`src/rtl/bandai_pkg.sv`:
```
// bandai_pkg: shared register map, unlock/boot defaults and address decode helpers for the Bandai v2 mapper.
package bandai_pkg;
    localparam logic [7:0] REG_C0 = 8'hC0;
    localparam logic [7:0] REG_C1 = 8'hC1;
    localparam logic [7:0] REG_C2 = 8'hC2;
    localparam logic [7:0] REG_CE = 8'hCE;
    localparam logic [7:0] REG_CF = 8'hCF;
    localparam logic [15:0] DEF_UNLK_SEQ = {8'hA5, 8'h5A};
    localparam logic [17:0] DEF_SO_PAT = {1'b0, 16'h28A0, 1'b0};

    typedef enum logic {ST_LOCKED, ST_OPEN} unlock_state_e;

    function automatic logic [3:0] region_of(input logic [7:0] addr);
        return addr[7:4];
    endfunction
endpackage

```
`src/rtl/bandai_mapper_v2_if.sv`:
```
// bandai_mapper_v2_if: cartridge-bus and memory-side signals of the mapper.
interface bandai_mapper_v2_if #(parameter int RADDRW = 7);
    logic CEn, SSn, WEn, OEn;
    logic [7:0] ADDR, DQ_I, DQ_O;
    logic DQ_OE, SO, SO_OE, ROMCEn, RAMCEn, BYTEn, LOCKED;
    logic [RADDRW-1:0] RADDR;
    modport master (
        output CEn, SSn, WEn, OEn, ADDR, DQ_I,
        input  DQ_O, DQ_OE, SO, SO_OE, ROMCEn, RAMCEn, BYTEn, LOCKED, RADDR
    );
    modport slave (
        input  CEn, SSn, WEn, OEn, ADDR, DQ_I,
        output DQ_O, DQ_OE, SO, SO_OE, ROMCEn, RAMCEn, BYTEn, LOCKED, RADDR
    );
endinterface

```
`src/rtl/bandai_unlock_seq.sv`:
```
// bandai_unlock_seq: address-pattern unlock FSM plus the serial boot bitstream shifter.
module bandai_unlock_seq
    import bandai_pkg::*;
#(
    parameter int UNLK_LEN = 2,
    parameter logic [8*UNLK_LEN-1:0] UNLK_SEQ = DEF_UNLK_SEQ,
    parameter int SO_LEN = 18,
    parameter logic [SO_LEN-1:0] SO_PAT = DEF_SO_PAT
) (
    input  logic       CLK,
    input  logic       RSTn,
    input  logic [7:0] addr_i,
    input  logic       relock_i,
    output logic       open_o,
    output logic       locked_o,
    output logic       so_o,
    output logic       so_oe_o
);
    unlock_state_e state_q, state_d;
    logic [2:0] step_q, step_d;
    logic [SO_LEN-1:0] shift_q, shift_d;
    logic so_oe_q;
    logic [7:0] exp_byte;

    always_ff @(posedge CLK or negedge RSTn) begin
        if (!RSTn) begin
            state_q <= ST_LOCKED;
            step_q  <= '0;
            shift_q <= '1;
            so_oe_q <= 1'b0;
        end else begin
            state_q <= state_d;
            step_q  <= step_d;
            shift_q <= shift_d;
            so_oe_q <= 1'b1;
        end
    end

    always_comb begin
        exp_byte = 8'(UNLK_SEQ >> {step_q, 3'b000});
        state_d  = state_q;
        step_d   = step_q;
        shift_d  = SO_LEN'({1'b1, shift_q} >> 1);
        if (state_q == ST_LOCKED && addr_i == exp_byte) begin
            if (step_q == 3'(UNLK_LEN - 1)) begin
                state_d = ST_OPEN;
                step_d  = '0;
                shift_d = SO_PAT;
            end else begin
                step_d = step_q + 3'd1;
            end
        end
        // relock only commits while open, so it never races an unlock match
        if (relock_i) begin
            state_d = ST_LOCKED;
            step_d  = '0;
        end
    end

    assign open_o   = state_q == ST_OPEN;
    assign locked_o = state_q == ST_LOCKED;
    assign so_o     = shift_q[0];
    assign so_oe_o  = so_oe_q;
endmodule

```
`src/rtl/bandai_mapper_v2.sv`:
```
// bandai_mapper_v2: banked ROM/RAM address translation with write-edge register file and combinational reads.
module bandai_mapper_v2
    import bandai_pkg::*;
#(
    parameter int NBANKS = 2,
    parameter int RADDRW = 7,
    parameter int UNLK_LEN = 2,
    parameter logic [8*UNLK_LEN-1:0] UNLK_SEQ = DEF_UNLK_SEQ,
    parameter int SO_LEN = 18,
    parameter logic [SO_LEN-1:0] SO_PAT = DEF_SO_PAT
) (
    input logic CLK,
    input logic RSTn,
    bandai_mapper_v2_if.slave bus
);
    localparam int NREGS = NBANKS + 2;

    logic [7:0] regs_q [NREGS];
    logic byten_q, we_q;
    logic [7:0] addr_q, data_q, rd_data;
    logic open, commit, relock, rd_hit, rd_en, sel, rom_ce_n, ram_ce_n;
    logic [3:0] region;
    logic [RADDRW-1:0] raddr;

    // commit on the first high WEn sample following a low one
    assign commit = bus.WEn & we_q & open & ~(bus.SSn & bus.CEn);
    assign relock = commit && addr_q == REG_CF && data_q == 8'h00;

    bandai_unlock_seq #(
        .UNLK_LEN(UNLK_LEN), .UNLK_SEQ(UNLK_SEQ), .SO_LEN(SO_LEN), .SO_PAT(SO_PAT)
    ) u_unlock (
        .CLK(CLK), .RSTn(RSTn), .addr_i(bus.ADDR), .relock_i(relock),
        .open_o(open), .locked_o(bus.LOCKED), .so_o(bus.SO), .so_oe_o(bus.SO_OE)
    );

    always_ff @(posedge CLK or negedge RSTn) begin
        if (!RSTn) begin
            for (int i = 0; i < NREGS; i++) regs_q[i] <= '1;
            byten_q <= 1'b1;
            we_q    <= 1'b0;
            addr_q  <= '0;
            data_q  <= '0;
        end else begin
            we_q <= ~bus.WEn;
            if (!bus.WEn) begin
                addr_q <= bus.ADDR;
                data_q <= bus.DQ_I;
            end
            for (int i = 0; i < NREGS; i++)
                if (commit && addr_q == REG_C0 + 8'(i)) regs_q[i] <= data_q;
            if (commit && addr_q == REG_CE) byten_q <= ~data_q[0];
        end
    end

    always_comb begin
        rd_hit  = bus.ADDR == REG_CE;
        rd_data = {7'b0, ~byten_q};
        for (int i = 0; i < NREGS; i++) begin
            if (bus.ADDR == REG_C0 + 8'(i)) begin
                rd_hit  = 1'b1;
                rd_data = regs_q[i];
            end
        end
    end

    assign rd_en     = rd_hit & open & ~(bus.SSn & bus.CEn) & ~bus.OEn & bus.WEn;
    assign bus.DQ_OE = rd_en;
    assign bus.DQ_O  = rd_en ? rd_data : 8'h00;

    assign region   = region_of(bus.ADDR);
    assign sel      = open & bus.SSn & ~bus.CEn;
    assign ram_ce_n = byten_q ? ~(sel & region == 4'd1) : 1'b1;
    assign rom_ce_n = byten_q ? ~(sel & region >= 4'd2) : 1'b0;

    always_comb begin
        raddr = '0;
        if (region == 4'd1) raddr = RADDRW'(regs_q[1]);
        for (int i = 0; i < NBANKS; i++)
            if (region == 4'(2 + i)) raddr = RADDRW'(regs_q[2+i]);
        if (region >= 4'(2 + NBANKS)) raddr = {regs_q[0][RADDRW-5:0], region};
    end

    assign bus.RAMCEn = ram_ce_n;
    assign bus.ROMCEn = rom_ce_n;
    assign bus.BYTEn  = byten_q;
    assign bus.RADDR  = (rom_ce_n & ram_ce_n) ? '0 : raddr;
endmodule

```
`src/flat_wrapper.sv`:
```
// flat-port wrapper written by rule: the top's interface ports become plain ports
module bandai_mapper_v2_flat import bandai_pkg::*;
#(
    parameter int NBANKS = 2,
    parameter int RADDRW = 7,
    parameter int UNLK_LEN = 2,
    parameter logic [8*UNLK_LEN-1:0] UNLK_SEQ = DEF_UNLK_SEQ,
    parameter int SO_LEN = 18,
    parameter logic [SO_LEN-1:0] SO_PAT = DEF_SO_PAT
)
  (CLK, RSTn, bus_CEn, bus_SSn, bus_WEn, bus_OEn, bus_ADDR, bus_DQ_I, bus_DQ_O, bus_DQ_OE, bus_SO, bus_SO_OE, bus_ROMCEn, bus_RAMCEn, bus_BYTEn, bus_LOCKED, bus_RADDR);
  bandai_mapper_v2_if #(.RADDRW(RADDRW)) bus_i ();
  input logic CLK;
  input logic RSTn;
  input wire logic [$bits(bus_i.CEn)-1:0] bus_CEn;
  input wire logic [$bits(bus_i.SSn)-1:0] bus_SSn;
  input wire logic [$bits(bus_i.WEn)-1:0] bus_WEn;
  input wire logic [$bits(bus_i.OEn)-1:0] bus_OEn;
  input wire logic [$bits(bus_i.ADDR)-1:0] bus_ADDR;
  input wire logic [$bits(bus_i.DQ_I)-1:0] bus_DQ_I;
  output wire logic [$bits(bus_i.DQ_O)-1:0] bus_DQ_O;
  output wire logic [$bits(bus_i.DQ_OE)-1:0] bus_DQ_OE;
  output wire logic [$bits(bus_i.SO)-1:0] bus_SO;
  output wire logic [$bits(bus_i.SO_OE)-1:0] bus_SO_OE;
  output wire logic [$bits(bus_i.ROMCEn)-1:0] bus_ROMCEn;
  output wire logic [$bits(bus_i.RAMCEn)-1:0] bus_RAMCEn;
  output wire logic [$bits(bus_i.BYTEn)-1:0] bus_BYTEn;
  output wire logic [$bits(bus_i.LOCKED)-1:0] bus_LOCKED;
  output wire logic [$bits(bus_i.RADDR)-1:0] bus_RADDR;
  assign bus_i.CEn = bus_CEn;
  assign bus_i.SSn = bus_SSn;
  assign bus_i.WEn = bus_WEn;
  assign bus_i.OEn = bus_OEn;
  assign bus_i.ADDR = bus_ADDR;
  assign bus_i.DQ_I = bus_DQ_I;
  assign bus_DQ_O = bus_i.DQ_O;
  assign bus_DQ_OE = bus_i.DQ_OE;
  assign bus_SO = bus_i.SO;
  assign bus_SO_OE = bus_i.SO_OE;
  assign bus_ROMCEn = bus_i.ROMCEn;
  assign bus_RAMCEn = bus_i.RAMCEn;
  assign bus_BYTEn = bus_i.BYTEn;
  assign bus_LOCKED = bus_i.LOCKED;
  assign bus_RADDR = bus_i.RADDR;
  bandai_mapper_v2 #(.NBANKS(NBANKS), .RADDRW(RADDRW), .UNLK_LEN(UNLK_LEN), .UNLK_SEQ(UNLK_SEQ), .SO_LEN(SO_LEN), .SO_PAT(SO_PAT)) u_core (.CLK(CLK), .RSTn(RSTn), .bus(bus_i));
endmodule
```
`config.mk`:
```
export PLATFORM = asap7
export DESIGN_NAME = bandai_mapper_v2_flat
export DESIGN_NICKNAME = d
export VERILOG_FILES = /design/src/rtl/bandai_pkg.sv /design/src/rtl/bandai_mapper_v2_if.sv /design/src/rtl/bandai_unlock_seq.sv /design/src/rtl/bandai_mapper_v2.sv /design/src/flat_wrapper.sv
export SDC_FILE = /design/constraint.sdc
export NUM_CORES = 1
export LEC_CHECK = 0
export BUFFER_PORTS_ARGS = -buffer_cell BUFx2_ASAP7_75t_R
export CAP_MARGIN = 10
export CORE_ASPECT_RATIO = 0.9
export CORE_UTILIZATION = 40
export CORNER = WC
export DETAILED_ROUTE_END_ITERATION = 6
export HOLD_SLACK_MARGIN = 12.0
export RECOVER_POWER = 50
export SYNTH_ARGS = -nofsm -noshare
export SYNTH_HDL_FRONTEND = slang
export SYNTH_HIERARCHICAL = 1
export SYNTH_MINIMUM_KEEP_SIZE = 0
export SYNTH_SLANG_ARGS = --single-unit
```
`constraint.sdc`:
```
# times in ps, capacitances in fF
create_clock -name CLK -period 1420 [get_ports CLK]
set_input_delay 142 -clock CLK [delete_from_list [all_inputs] [get_ports CLK]]
set_output_delay 142 -clock CLK [all_outputs]
set_load 2 [all_outputs]
```
# Word level (Yosys, flattened, before mapping)
# Cells that the tools add are included.
[op_classes]
n_addsub = 1
order_cmp = 2
eq_ne = 16
n_shift = 1
muxes = 24
bitwise_logic = 22
n_reduce_logical = 12
[op_table]
columns = ["operator", "count"]
rows = [
  ["$eq A8 B8 Y1 const B", 11],
  ["$mux W8", 5],
  ["$mux W18", 2],
  ["$mux W7", 5],
  ["$shr A16 B6 Y8 const A", 1],
  ["$and A1 B1 Y1", 13],
  ["$mux W1", 9],
  ["$mux W3", 3],
  ["$not A1 Y1", 9],
  ["$eq A4 B2 Y1 const B", 2],
  ["$eq A8 B8 Y1", 1],
  ["$logic_and A1 B1 Y1", 8],
  ["$logic_not A8 Y1", 1],
  ["$eq A4 B1 Y1 const B", 1],
  ["$ge A4 B2 Y1 const B", 1],
  ["$ge A4 B3 Y1 const B", 1],
  ["$reduce_bool A2 Y1", 2],
  ["$add A3 B1 Y3 const B", 1],
  ["$eq A3 B1 Y1 const B", 1],
  ["$reduce_and A2 Y1", 1],
]
[totals]
reg_bits = 73
in_bits = 22

# Longest topological paths before layout
# Gate-level depths: netlist (run 1).
[depth]
ltp_word = 10
depth_mapped = 11
mapped_depth_nobuf = 10

# Modules after synthesis
# The synthesis (run 1) kept the hierarchy.
[modules_own_cells]
columns = ["module", "instances", "cells_per_inst", "area_per_inst_um2", "seq_area_each_um2"]
rows = [
  ["bandai_mapper_v2", 1, 292, 43.055, 18.954],
  ["bandai_unlock_seq", 1, 85, 15.367, 8.719],
]

# Least setup slack after synthesis (run 1)
# No wires, ideal clock.
[synth_path]
kind = "register -> register"
startpoint = "reg u_core.u_unlock.state_q (netlist: u_core/u_unlock/open_o)"
endpoint = "reg u_core.u_unlock.step_q[2]"
setup_ps = 11.9
t_arrival_ps = 582.3
t_required_ps = 1408.1
setup_slack_ps = 825.8
path_stages_with_launch = 12
path_buffers = 1
path_cell_list = "DFFASRHQNx1 BUFx3 INVx2 NAND2x1 OR5x1 OR4x1 INVx1 AND4x1 INVx1 AND2x2 AND5x1 AO21x1"
[synth_via]
elab_chain_len = 5
[synth_rtl]
columns = ["element", "line_no", "rtl"]
rows = [
  ["start: declaration", "bandai_unlock_seq.sv:19", "unlock_state_e state_q, state_d;"],
  ["start signal: assignment", "bandai_unlock_seq.sv:32", "state_q <= state_d;"],
  ["$and A1 B1 Y1 (*) (2 in a row)", "bandai_mapper_v2.sv:26", "assign commit = bus.WEn & we_q & open & ~(bus.SSn & bus.CEn);"],
  ["$logic_and A1 B1 Y1 (*) (2 in a row)", "bandai_mapper_v2.sv:27", "assign relock = commit && addr_q == REG_CF && data_q == 8'h00;"],
  ["via u_core.relock", "bandai_mapper_v2.sv:21", "logic open, commit, relock, rd_hit, rd_en, sel, rom_ce_n, ram_ce_n;"],
  ["$mux W3 / $reduce_bool A2 Y1 (equally long branches)", "n/a", ""],
  ["end signal: assignment", "bandai_unlock_seq.sv:33", "step_q <= step_d;"],
  ["end: declaration", "bandai_unlock_seq.sv:20", "logic [2:0] step_q, step_d;"],
]
# Mark *: on every way through the listed nets, which the timed path passes. The rest lies on a longest branch.
# A chain may end at the register's enable or synchronous reset.

# Worst setup path in the final report (run 1)
[layout_path]
startpoint = "in bus_ADDR[0]"
endpoint = "out bus_DQ_O[0]"
[layout_via]
elab_chain_len = 10
[layout_rtl]
columns = ["element", "line_no", "rtl"]
rows = [
  ["start: declaration", "flat_wrapper.sv:19", "input wire logic [$bits(bus_i.ADDR)-1:0] bus_ADDR;"],
  ["$eq A8 B8 Y1 (on tied branches)", "bandai_mapper_v2.sv:56, bandai_mapper_v2.sv:59", ""],
  ["$mux W1 (4 in a row)", "bandai_mapper_v2.sv:59", "if (bus.ADDR == REG_C0 + 8'(i)) begin"],
  ["$and A1 B1 Y1 (4 in a row)", "bandai_mapper_v2.sv:66", "assign rd_en = rd_hit & open & ~(bus.SSn & bus.CEn) & ~bus.OEn & bus.WEn;"],
  ["$mux W8 (*)", "bandai_mapper_v2.sv:68", "assign bus.DQ_O = rd_en ? rd_data : 8'h00;"],
  ["end: declaration", "flat_wrapper.sv:21", "output wire logic [$bits(bus_i.DQ_O)-1:0] bus_DQ_O;"],
]
# Mark *: on every way between the ends. The rest lies on a longest branch, timed or not.

==> results.md, run 1 <==
- Clk root buf: BUFx4
- Sw Ratio: 0.293
- Combinational Power Share: 0.116
- Avg Cell Area, Syn: 0.155 µm²
- # fillers: 765
- Slew Limit Fails: 72
- Synth top area cells: DFFASRHQNx1, AOI21x1, NAND2x1, OA21x2, AND2x2
- M3 wire length: 591 µm
- Sequential cell fraction of total power: 0.507
- Fin. Hold Viols: 0
- Die width: approximately 15 µm
- Iter 0 DRT Violations: 124
- Top cell type's share of synthesized area: 0.474
- Fmax: 1.50 GHz
- P_int: 59.1 µW
- Largest net degree at the start of global routing: between 40 and 50
- Static leakage: 703 nW
- # IOs: 44
- RSZ-0062 raised after global routing: false
- First-pass GRT wire length: 1.91 mm
- DRC viols: 0
- Cell taking the most area after synthesis: DFFASRHQNx1
- CTS Buf Count: 9
- Normalized max-slew margin: -0.171
- CP arrival: 525 ps
- DRT Pass-1 Iters: 3
- Status: complete, but fails checks
- Area grow syn2layout: 14.6%
- Grt ovf: 0
- Final RePlAce weighted congestion: 0.576
- Clock transition at path regs: 36 ps
- Core footprint: 144 µm²
- Clock insertion delay at the later pin of the skew report: 93 ps
- Total Routing Usage GR: 0.0774
- Fin Hold WS: 66.5 ps
- Antenna-violating nets left: 0
- Fraction of layout cells with a size suffix above 1: 0.306
- DR WL/cell: 2.11 µm
- Die Area: 198 µm²
- PD cells: 1260 nW/µm²
- Final min period: 667 ps
- R2R cell count: 10
- Register area: 27.7 µm²
- CTS Hold Bufs: 0
- Dpl hpwl: 892 µm
- Crit-path max FO: 9
- Setup violators final: 0
- Post-CTS sizing: 0
- CTS tree: done
- Yosys reg bits: 73
- Vias in the first global route: roughly 3600
- Rows: 42
- Seq/Total Area, Yosys: 0.474
- Htree depth: 3
- M4 WL post-DR: 81 µm
- Syn Inst Count: 377
- Post-synth cell types: 34
- Clock network fraction of design power: 0.378
- Hold WC Path Type: reg -> reg
- Hold Path Depth: 1
- Min-delay src: u_core/u_unlock/shift_q[1]
- Worst Hold End: u_core/u_unlock/shift_q[0]
- Placed inst area: 65.3 µm²
- Antenna cell count: 0
- Worst slew pin tran: 375 ps
- Routed M2 length: 484 µm
- Yosys Warn Count: 34
- Setup bufs post-CTS: 0
- Failing checks: max-slew violations
- Total negative slack: 0 ps
- Psw: about 25 µW
- WL final: about 1.2 mm
- WP data required: approximately 1300 ps
- Layout Utilization: 0.465
- Multi-input logic area: 27.4 µm²
- Mapped Area: 58.4 µm²
- Worst Skew: between 6 and 7 ps
- Vias: 3969
- Worst setup SP type: input pin
- Clk buf depth: 2
- CP Class: in -> out
- Routed vias/inst: 6.95
- Reg2Reg Setup Slack: around 830 ps
- Worst setup EP type: output pin
- Initial Util: 0.406
- Nets@finish: roughly 500
- Ratio of final minimum period to clock period: 0.469
- Clock sinks: 73
- Count of input and output buffers: 43
- Max Cap Viol: 0
- Chip Height: 13.5 µm
- Overall Power: 84.6 µW
- R2r startpoint: u_core/u_unlock/open_o
- Peak supply drop: between 400 and 500 µV
- FF-to-FF End: u_core/u_unlock/step_q[2]
- Fin area: 66.9 µm²
worst max-delay path, stage by stage:
cell	delay [ps]
BUFx2	41
INVx1	36
AND4x1	54
NOR2x1	19
OR5x1	137
AOI221x1	46
BUFx2	46
sequential cells by signal, summed over array words and instances, names as in the netlist:
signal                   cells
u_core/u_unlock/open_o       1
u_core/data_q                8
u_core/regs_q               32
u_core/u_unlock/so_oe_o      1
u_core/u_unlock/shift_q     18
u_core/we_q                  1
u_core/addr_q                8
u_core/bus.BYTEn             1
u_core/u_unlock/step_q       3
kinds of logic (layout without fill, tap and decap cells):
family                 Yosys count  count (layout)  synth area share
AOI/OAI and AO/OA              126             126             0.258
buffers and inverters           50              88            0.0567
DFF                             73              73             0.474
and+or+nand+nor                126             126             0.210
other                            2              74           0.00150
worst max-delay path by stage:
stage | startpoint | slack, ps | depth (start not counted) | end
2_1_floorplan | u_core/u_unlock/open_o | 826 | 11 | u_core/u_unlock/step_q[2]
3_3_place_gp | bus_ADDR[0] | 768 | 7 | bus_DQ_O[0]
3_5_place_dp | bus_ADDR[0] | 761 | 7 | bus_DQ_O[0]
4_1_cts | bus_ADDR[0] | 761 | 7 | bus_DQ_O[0]
5_1_grt | bus_ADDR[0] | 744 | 7 | bus_DQ_O[0]
6_report | bus_ADDR[0] | 753 | 7 | bus_DQ_O[0]
placed cells by master, fill, tap and decap left out, types with 2 or more instances in the layout:
| cell | instances |
|---|---|
| NAND2x1 | 37 |
| AND4x1 | 6 |
| INVx4 | 2 |
| OA211x2 | 4 |
| OR3x1 | 5 |
| OR4x1 | 10 |
| NOR3x1 | 2 |
| INVx1 | 25 |
| OAI21x1 | 19 |
| OA22x2 | 14 |
| AND2x4 | 7 |
| DFFASRHQNx1 | 73 |
| TIEHIx1 | 74 |
| NOR2x1 | 7 |
| AND5x1 | 2 |
| AOI211x1 | 2 |
| AND3x1 | 5 |
| OR2x2 | 6 |
| AO21x1 | 13 |
| BUFx2 | 48 |
| AND2x2 | 27 |
| AOI21x1 | 38 |
| OA21x2 | 24 |
| OAI22x1 | 8 |
| BUFx4 | 9 |
| OR5x1 | 9 |
cells in the mapped netlist:
master and instances:
DFFASRHQNx1 73, AOI21x1 38, NAND2x1 37, AND2x2 27
INVx1 25, OA21x2 24, OAI21x1 19, BUFx2 16
OA22x2 14, AO21x1 13, OR4x1 10, OR5x1 9
OAI22x1 8, AND2x4 7, NOR2x1 7, AND4x1 6
OR2x2 6, AND3x1 5, BUFx6f 5, OR3x1 5
OA211x2 4, BUFx3 3, AND5x1 2, AOI211x1 2
NOR3x1 2, TIEHIx1 2, AND4x2 1, AO211x2 1
AO22x1 1, AOI221x1 1, INVx2 1, NAND2x2 1
NAND3x1 1, OA221x2 1
power groups by stage:
stage                     Combinational, mW  Clock [mW]  Sequential [mW]
final                               0.00978      0.0319           0.0428
after global routing                 0.0104      0.0343           0.0429
after CTS                           0.00976      0.0326           0.0428
after detailed placement            0.00974           0           0.0440
after global placement              0.00966           0           0.0440
after floorplan                     0.00780           0           0.0431
cell type report:
class                           count  area share
Clock buffer                       13      0.0216
Clock inverter                      3     0.00414
Inverter                           26      0.0172
Multi-Input combinational cell    252       0.409
Sequential cell                    73       0.413
Tap cell                           84      0.0366
Tie cell                           74      0.0484
Timing Repair Buffer               46      0.0501
metrics by stage:
step,std cells,worst slack [ps]
floorplan,449,826
global placement,555,768
global route,571,744
finish,571,753
detailed placement,555,761
CTS,571,761
layer usage:
layer,global-route usage,vias to the layer above,part of all wire
M6,0,0,0
M7,0,-,0
M4,0.0222,50,0.067
M1,-,1458,-
M3,0.148,197,0.49
M5,0.0284,0,0.039
M2,0.183,2264,0.40
Power figures use the tool's default switching activity.
==> run 2, diff against run 1 <==
==> constraint.sdc (replaced) <==
# times in ps, capacitances in fF
create_clock -name CLK -period 640 [get_ports CLK]
set_input_delay 64 -clock CLK [delete_from_list [all_inputs] [get_ports CLK]]
set_output_delay 64 -clock CLK [all_outputs]
set_load 2 [all_outputs]
==> run 2 against run 1 <==
Compared with the run above: the flow still finishes with violations (max-slew violations); register-to-register slack got worse by 760 ps; combinational power up 120%; final cell count up 1.2%; critical path depth grew 3; die area stayed put; clock skew up 0.057 ps; critical path type is now reg -> reg; critical endpoint is now u_core/u_unlock/step_q[2]; largest cell class unchanged; highest routed layer unchanged.
==> results.md, run 2 (synthesis gave the netlist of run 1 again) <==
- Status: complete, but fails checks
- Failing checks: max-slew violations
- Largest net degree at the start of global routing: 55
- RSZ-0062 raised after global routing: false
- Final min period: ~570 ps
- Initial Util: 0.406
- CP Class: reg -> reg
- Dpl hpwl: 902 µm
- Vias: 4045
- Hold WC Path Type: in -> reg
- Clk root buf: BUFx4
- CTS Buf Count: 9
- Core footprint: 144 µm²
- DRT Pass-1 Iters: 4
- Total Routing Usage GR: 0.0785
- Crit-path max FO: 9
- Worst Skew: 6.16 ps
- Most common cell on crit path: INVx1
- WP data required: 731 ps
- Chip Height: about 13 µm
- Peak supply drop: 1380 µV
- Worst slew pin tran: 448 ps
- Antenna-violating nets left: 0
- Setup bufs post-CTS: 0
- Most common cell after layout, fill and taps aside: TIEHIx1
- Largest regs: u_core/regs_q (32), u_core/u_unlock/shift_q (18)
- Clock insertion delay at the later pin of the skew report: 91 ps
- Routed vias/inst: 7.00
- Max Cap Viol: 0
- Fraction of layout cells with a size suffix above 1: 0.316
- DRC viols: 0
- # IOs: 44
- Total negative slack: 0 ps
- CP arrival: 658 ps
- Final RePlAce weighted congestion: 0.595
- Most frequent cells in the layout: TIEHIx1, DFFASRHQNx1, BUFx2, AOI21x1, NAND2x1
- Post-CTS sizing: 0
- Fin. Hold Viols: 0
- Ratio of final minimum period to clock period: 0.886
- CP max stage delay: 102 ps
- Fin Hold WS: 20.8 ps
- PD cells: ~2800 nW/µm²
- Die width: ~15 µm
- Clock transition at path regs: 34 ps
- DR WL/cell: 2.10 µm
- Max reg flops: 32
- First-pass GRT wire length: 1.92 mm
- Rows: 42
- Worst setup EP type: flop
- CTS tree: done
- CP Cell Sequence: INVx2 > NAND2x1 > OR5x1 > OR4x1 > INVx1 > AND4x1 > INVx1 > AND2x2 > AND5x1 > AO21x1
- Vias in the first global route: around 3600
- Normalized max-slew margin: -0.399
- Reg2Reg Setup Slack: 73 ps
- Htree depth: 3
- Fmax: roughly 1.8 GHz
- Iter 0 DRT Violations: 90
- Count of input and output buffers: 43
- Worst setup SP type: flop
- Setup violators final: 0
- Reg with most FFs: u_core/regs_q
- Grt ovf: 0
- Area grow syn2layout: 15.6%
- Slew Limit Fails: 83
- Antenna cell count: 0
- Nets@finish: 512
- Die Area: just under 200 µm²
- Clk buf depth: 2
- Clock sinks: 73
- Critical path's slowest cell: DFFASRHQNx1
- WL final: 1.21 mm
- Static leakage: 712 nW
==> run 2: cell types whose count changed in the layout (fill, tap and decap cells not counted) <==
cell and change:
BUFx2 +8, BUFx10 +1, INVx4 -1, INVx5 -1
==> run 2: power breakdown <==
| part | total [mW] | internal, mW | switching [mW] |
|---|---|---|---|
| sequential | 0.0949 | 0.0909 | 0.00379 |
| clock | 0.0725 | 0.0370 | 0.0354 |
| combinational | 0.0220 | 0.00745 | 0.0141 |
==> run 2: repair_timing <==
action,CTS,global route
hold buffers,8,0
setup endpoints to repair,0,0
endpoints found under the hold margin,8,0
==> run 2: per-layer routing <==
metal	share of wire	wire length, µm	global-route usage	vias up
M7	0	0	0	-
M6	0	0	0	0
M5	0.034	41	0.0234	0
M4	0.081	98	0.0267	51
M3	0.49	590	0.152	216
M2	0.40	482	0.183	2305
M1	-	-	-	1473
==> run 2: through the flow <==
step | setup slack, ps | std cells | total power [mW] | util | area (µm²)
finish | 72.7 | 578 | 0.189 | 0.469 | 67.5
global route | 56.1 | 578 | 0.196 | 0.469 | 67.5
CTS | 78.4 | 578 | 0.190 | 0.470 | 67.6
detailed placement | 79.5 | 555 | 0.119 | 0.454 | 65.3
global placement | 86.6 | 555 | 0.119 | 0.454 | 65.3
floorplan | 45.8 | 449 | 0.112 | - | 61.6
==> run 2: path summary, 6_finish.rpt <==
path                                            startpoint                         end  cells past startpoint
worst max-delay path                u_core/u_unlock/open_o   u_core/u_unlock/step_q[2]                     10
worst min-delay path                           bus_ADDR[3]            u_core/addr_q[3]                      3
worst max register to register      u_core/u_unlock/open_o   u_core/u_unlock/step_q[2]                     10
worst min register to register  u_core/u_unlock/shift_q[4]  u_core/u_unlock/shift_q[3]                      1
max in group asynchronous                             RSTn           u_core/regs_q[10]                      2
min in group asynchronous                             RSTn   u_core/u_unlock/step_q[0]                      1
==> run 2: cell type report <==
cell class / instances / area [µm²]
inverter: 26 / 1.15
tap: 84 / 2.45
clock buffer: 14 / 1.65
multi-input combinational: 252 / 27.4
sequential: 73 / 27.7
fill: 727 / 76.4
tie: 74 / 3.24
clock inverter: 1 / 0.0875
timing repair buffer: 54 / 3.94
==> run 2: worst max-delay path, delay by kind of cell, from the launching register on <==
family	cells	cell delay, ps
buffers and inverters	3	93
AO/OA/AOI/OAI	1	34
AND/OR/NAND/NOR	6	335
flip-flops	1	102
==> run 3, diff against run 2 <==
--- a/config.mk
+++ b/config.mk
@@ -6,8 +6,8 @@
 export NUM_CORES = 1
 export LEC_CHECK = 0
 export BUFFER_PORTS_ARGS = -buffer_cell BUFx2_ASAP7_75t_R
-export CAP_MARGIN = 10
-export CORE_ASPECT_RATIO = 0.9
+export CAP_MARGIN = 0
+export CORE_ASPECT_RATIO = 1.5
 export CORE_UTILIZATION = 40
 export CORNER = WC
 export DETAILED_ROUTE_END_ITERATION = 6
==> run 3 against run 2 <==
Compared with the run above: the flow still finishes with violations (max-slew violations); flip-flop and latch count did not move; non-clock buffer count grew 1; die area is 0.46% higher; largest cell class unchanged; largest power group unchanged.
==> results.md, run 3 (synthesis gave the netlist of run 1 again) <==
- Status: complete, but fails checks
- Failing checks: max-slew violations
- Core footprint: 143 µm²
- Largest regs: u_core/regs_q (32), u_core/u_unlock/shift_q (18)
- Total negative slack: 0 ps
- Reg with most FFs: u_core/regs_q
- Critical path's slowest cell: DFFASRHQNx1
- CTS tree: done
- Clk buf depth: 2
- Clk root buf: BUFx4
- RSZ-0062 raised after global routing: false
- Fmax: 1.86 GHz
- Worst setup EP type: flop
- Vias in the first global route: 3818
- PD cells: between 2000 and 3000 nW/µm²
- Iter 0 DRT Violations: 58
- Worst setup SP type: flop
- CP Cell Sequence: INVx2 > NAND2x1 > OR5x1 > OR4x1 > INVx1 > AND4x1 > INVx1 > AND2x2 > AND5x1 > AO21x1
- Crit-path max FO: 6
- Total Routing Usage GR: 0.0819
- Chip Height: roughly 17 µm
- Static leakage: 720 nW
- Hold WC Path Type: in -> reg
- Nets@finish: 513
- WP data required: 727 ps
- # IOs: 44
- Peak supply drop: 1200 µV
- Vias: between 4000 and 5000
- Setup bufs post-CTS: 0
- Die Area: roughly 200 µm²
- Ratio of final minimum period to clock period: 0.840
- First-pass GRT wire length: 2.02 mm
- Dpl hpwl: 966 µm
- Count of input and output buffers: 43
- Buf/Inv on CP: 3
- Routed vias/inst: 6.70
- Final RePlAce weighted congestion: 0.587
- Clock insertion delay at the later pin of the skew report: 91 ps
- Slew Limit Fails: 76
- Most common cell on crit path: INVx1
- Setup violators final: 0
- Htree depth: 3
- Max Cap Viol: 0
- Worst Skew: 6.79 ps
- Antenna cell count: 0
- Worst slew pin tran: approximately 410 ps
- CP arrival: 625 ps
- Area grow syn2layout: 17.3%
- Largest net degree at the start of global routing: 48
- Max reg flops: 32
- Most frequent cells in the layout: TIEHIx1, DFFASRHQNx1, BUFx2, AOI21x1, NAND2x1
- CP max stage delay: 103 ps
- CP Class: reg -> reg
- WL final: 1.30 mm
- Die width: ~12 µm
- Fin. Hold Viols: 0
- Clock sinks: 73
- Grt ovf: 0
- DR WL/cell: about 2.1 µm
- CTS Buf Count: 9
- Initial Util: 0.408
- Normalized max-slew margin: -0.275
- Most common cell after layout, fill and taps aside: TIEHIx1
- DRC viols: 0
- Layout Utilization: 0.478
- Clock transition at path regs: 35 ps
- Rows: 54
- Crit path max-delay family: simple AND/OR/NAND/NOR gates
- Antenna-violating nets left: 0
- Fraction of layout cells with a size suffix above 1: 0.319
- DRT Pass-1 Iters: 3
- Final min period: 538 ps
==> run 3: layout make-up <==
cell class	count	area, µm²
Fill cell	755	74.7
Sequential cell	73	27.7
Multi-Input combinational cell	252	27.4
Timing Repair Buffer	55	4.01
Tie cell	74	3.24
Tap cell	108	3.15
Clock buffer	14	1.81
Inverter	26	1.15
Clock inverter	2	0.175
==> run 3: worst reg2reg max path: stages, from the launching register on <==
cell and delay (ps):
DFFASRHQNx1 103, INVx2 21, NAND2x1 18, OR5x1 98, OR4x1 80, INVx1 20
AND4x1 60, INVx1 28, AND2x2 36, AND5x1 37, AO21x1 33
==> run 3: through the flow <==
step           power [mW]  area, µm²  setup WS, ps  hold slack (ps)  instances
2_1_floorplan       0.112       61.6          45.8             21.2        449
3_3_place_gp        0.119       66.1           118             72.6        580
3_5_place_dp        0.119       66.1           108             73.5        580
4_1_cts             0.198       68.7          99.8             13.6        604
5_1_grt             0.203       68.6          87.4             13.2        604
6_report            0.197       68.6           102             17.1        604
==> run 3: per-layer routing <==
layer | part of all wire | global-route usage | wire length, µm
M5 | 0.029 | 0.0258 | 38
M4 | 0.062 | 0.0174 | 81
M3 | 0.55 | 0.180 | 713
M6 | 0 | 0 | 0
M2 | 0.36 | 0.173 | 464
M7 | 0 | 0 | 0
==> run 3: path summary, 6_finish.rpt <==
path	start	to	slack, ps	cells past startpoint
setup / recovery	u_core/u_unlock/open_o	u_core/u_unlock/step_q[2]	102	10
hold / removal	bus_ADDR[3]	u_core/addr_q[3]	17	3
setup reg to reg	u_core/u_unlock/open_o	u_core/u_unlock/step_q[2]	102	10
hold reg to reg	u_core/u_unlock/shift_q[5]	u_core/u_unlock/shift_q[4]	68	1
max in group asynchronous	RSTn	u_core/regs_q[17]	252	2
min in group asynchronous	RSTn	u_core/u_unlock/step_q[2]	62	1
==> run 3: timing repair <==
action,4_1_cts,5_1_grt
endpoints found under the hold margin,8,0
hold buffers,8,0
gates resized for setup,0,0
==> run 3: power by group <==
group | internal (mW) | switching [mW]
clock network | 0.0427 | 0.0372
logic | 0.00746 | 0.0142
registers | 0.0908 | 0.00387
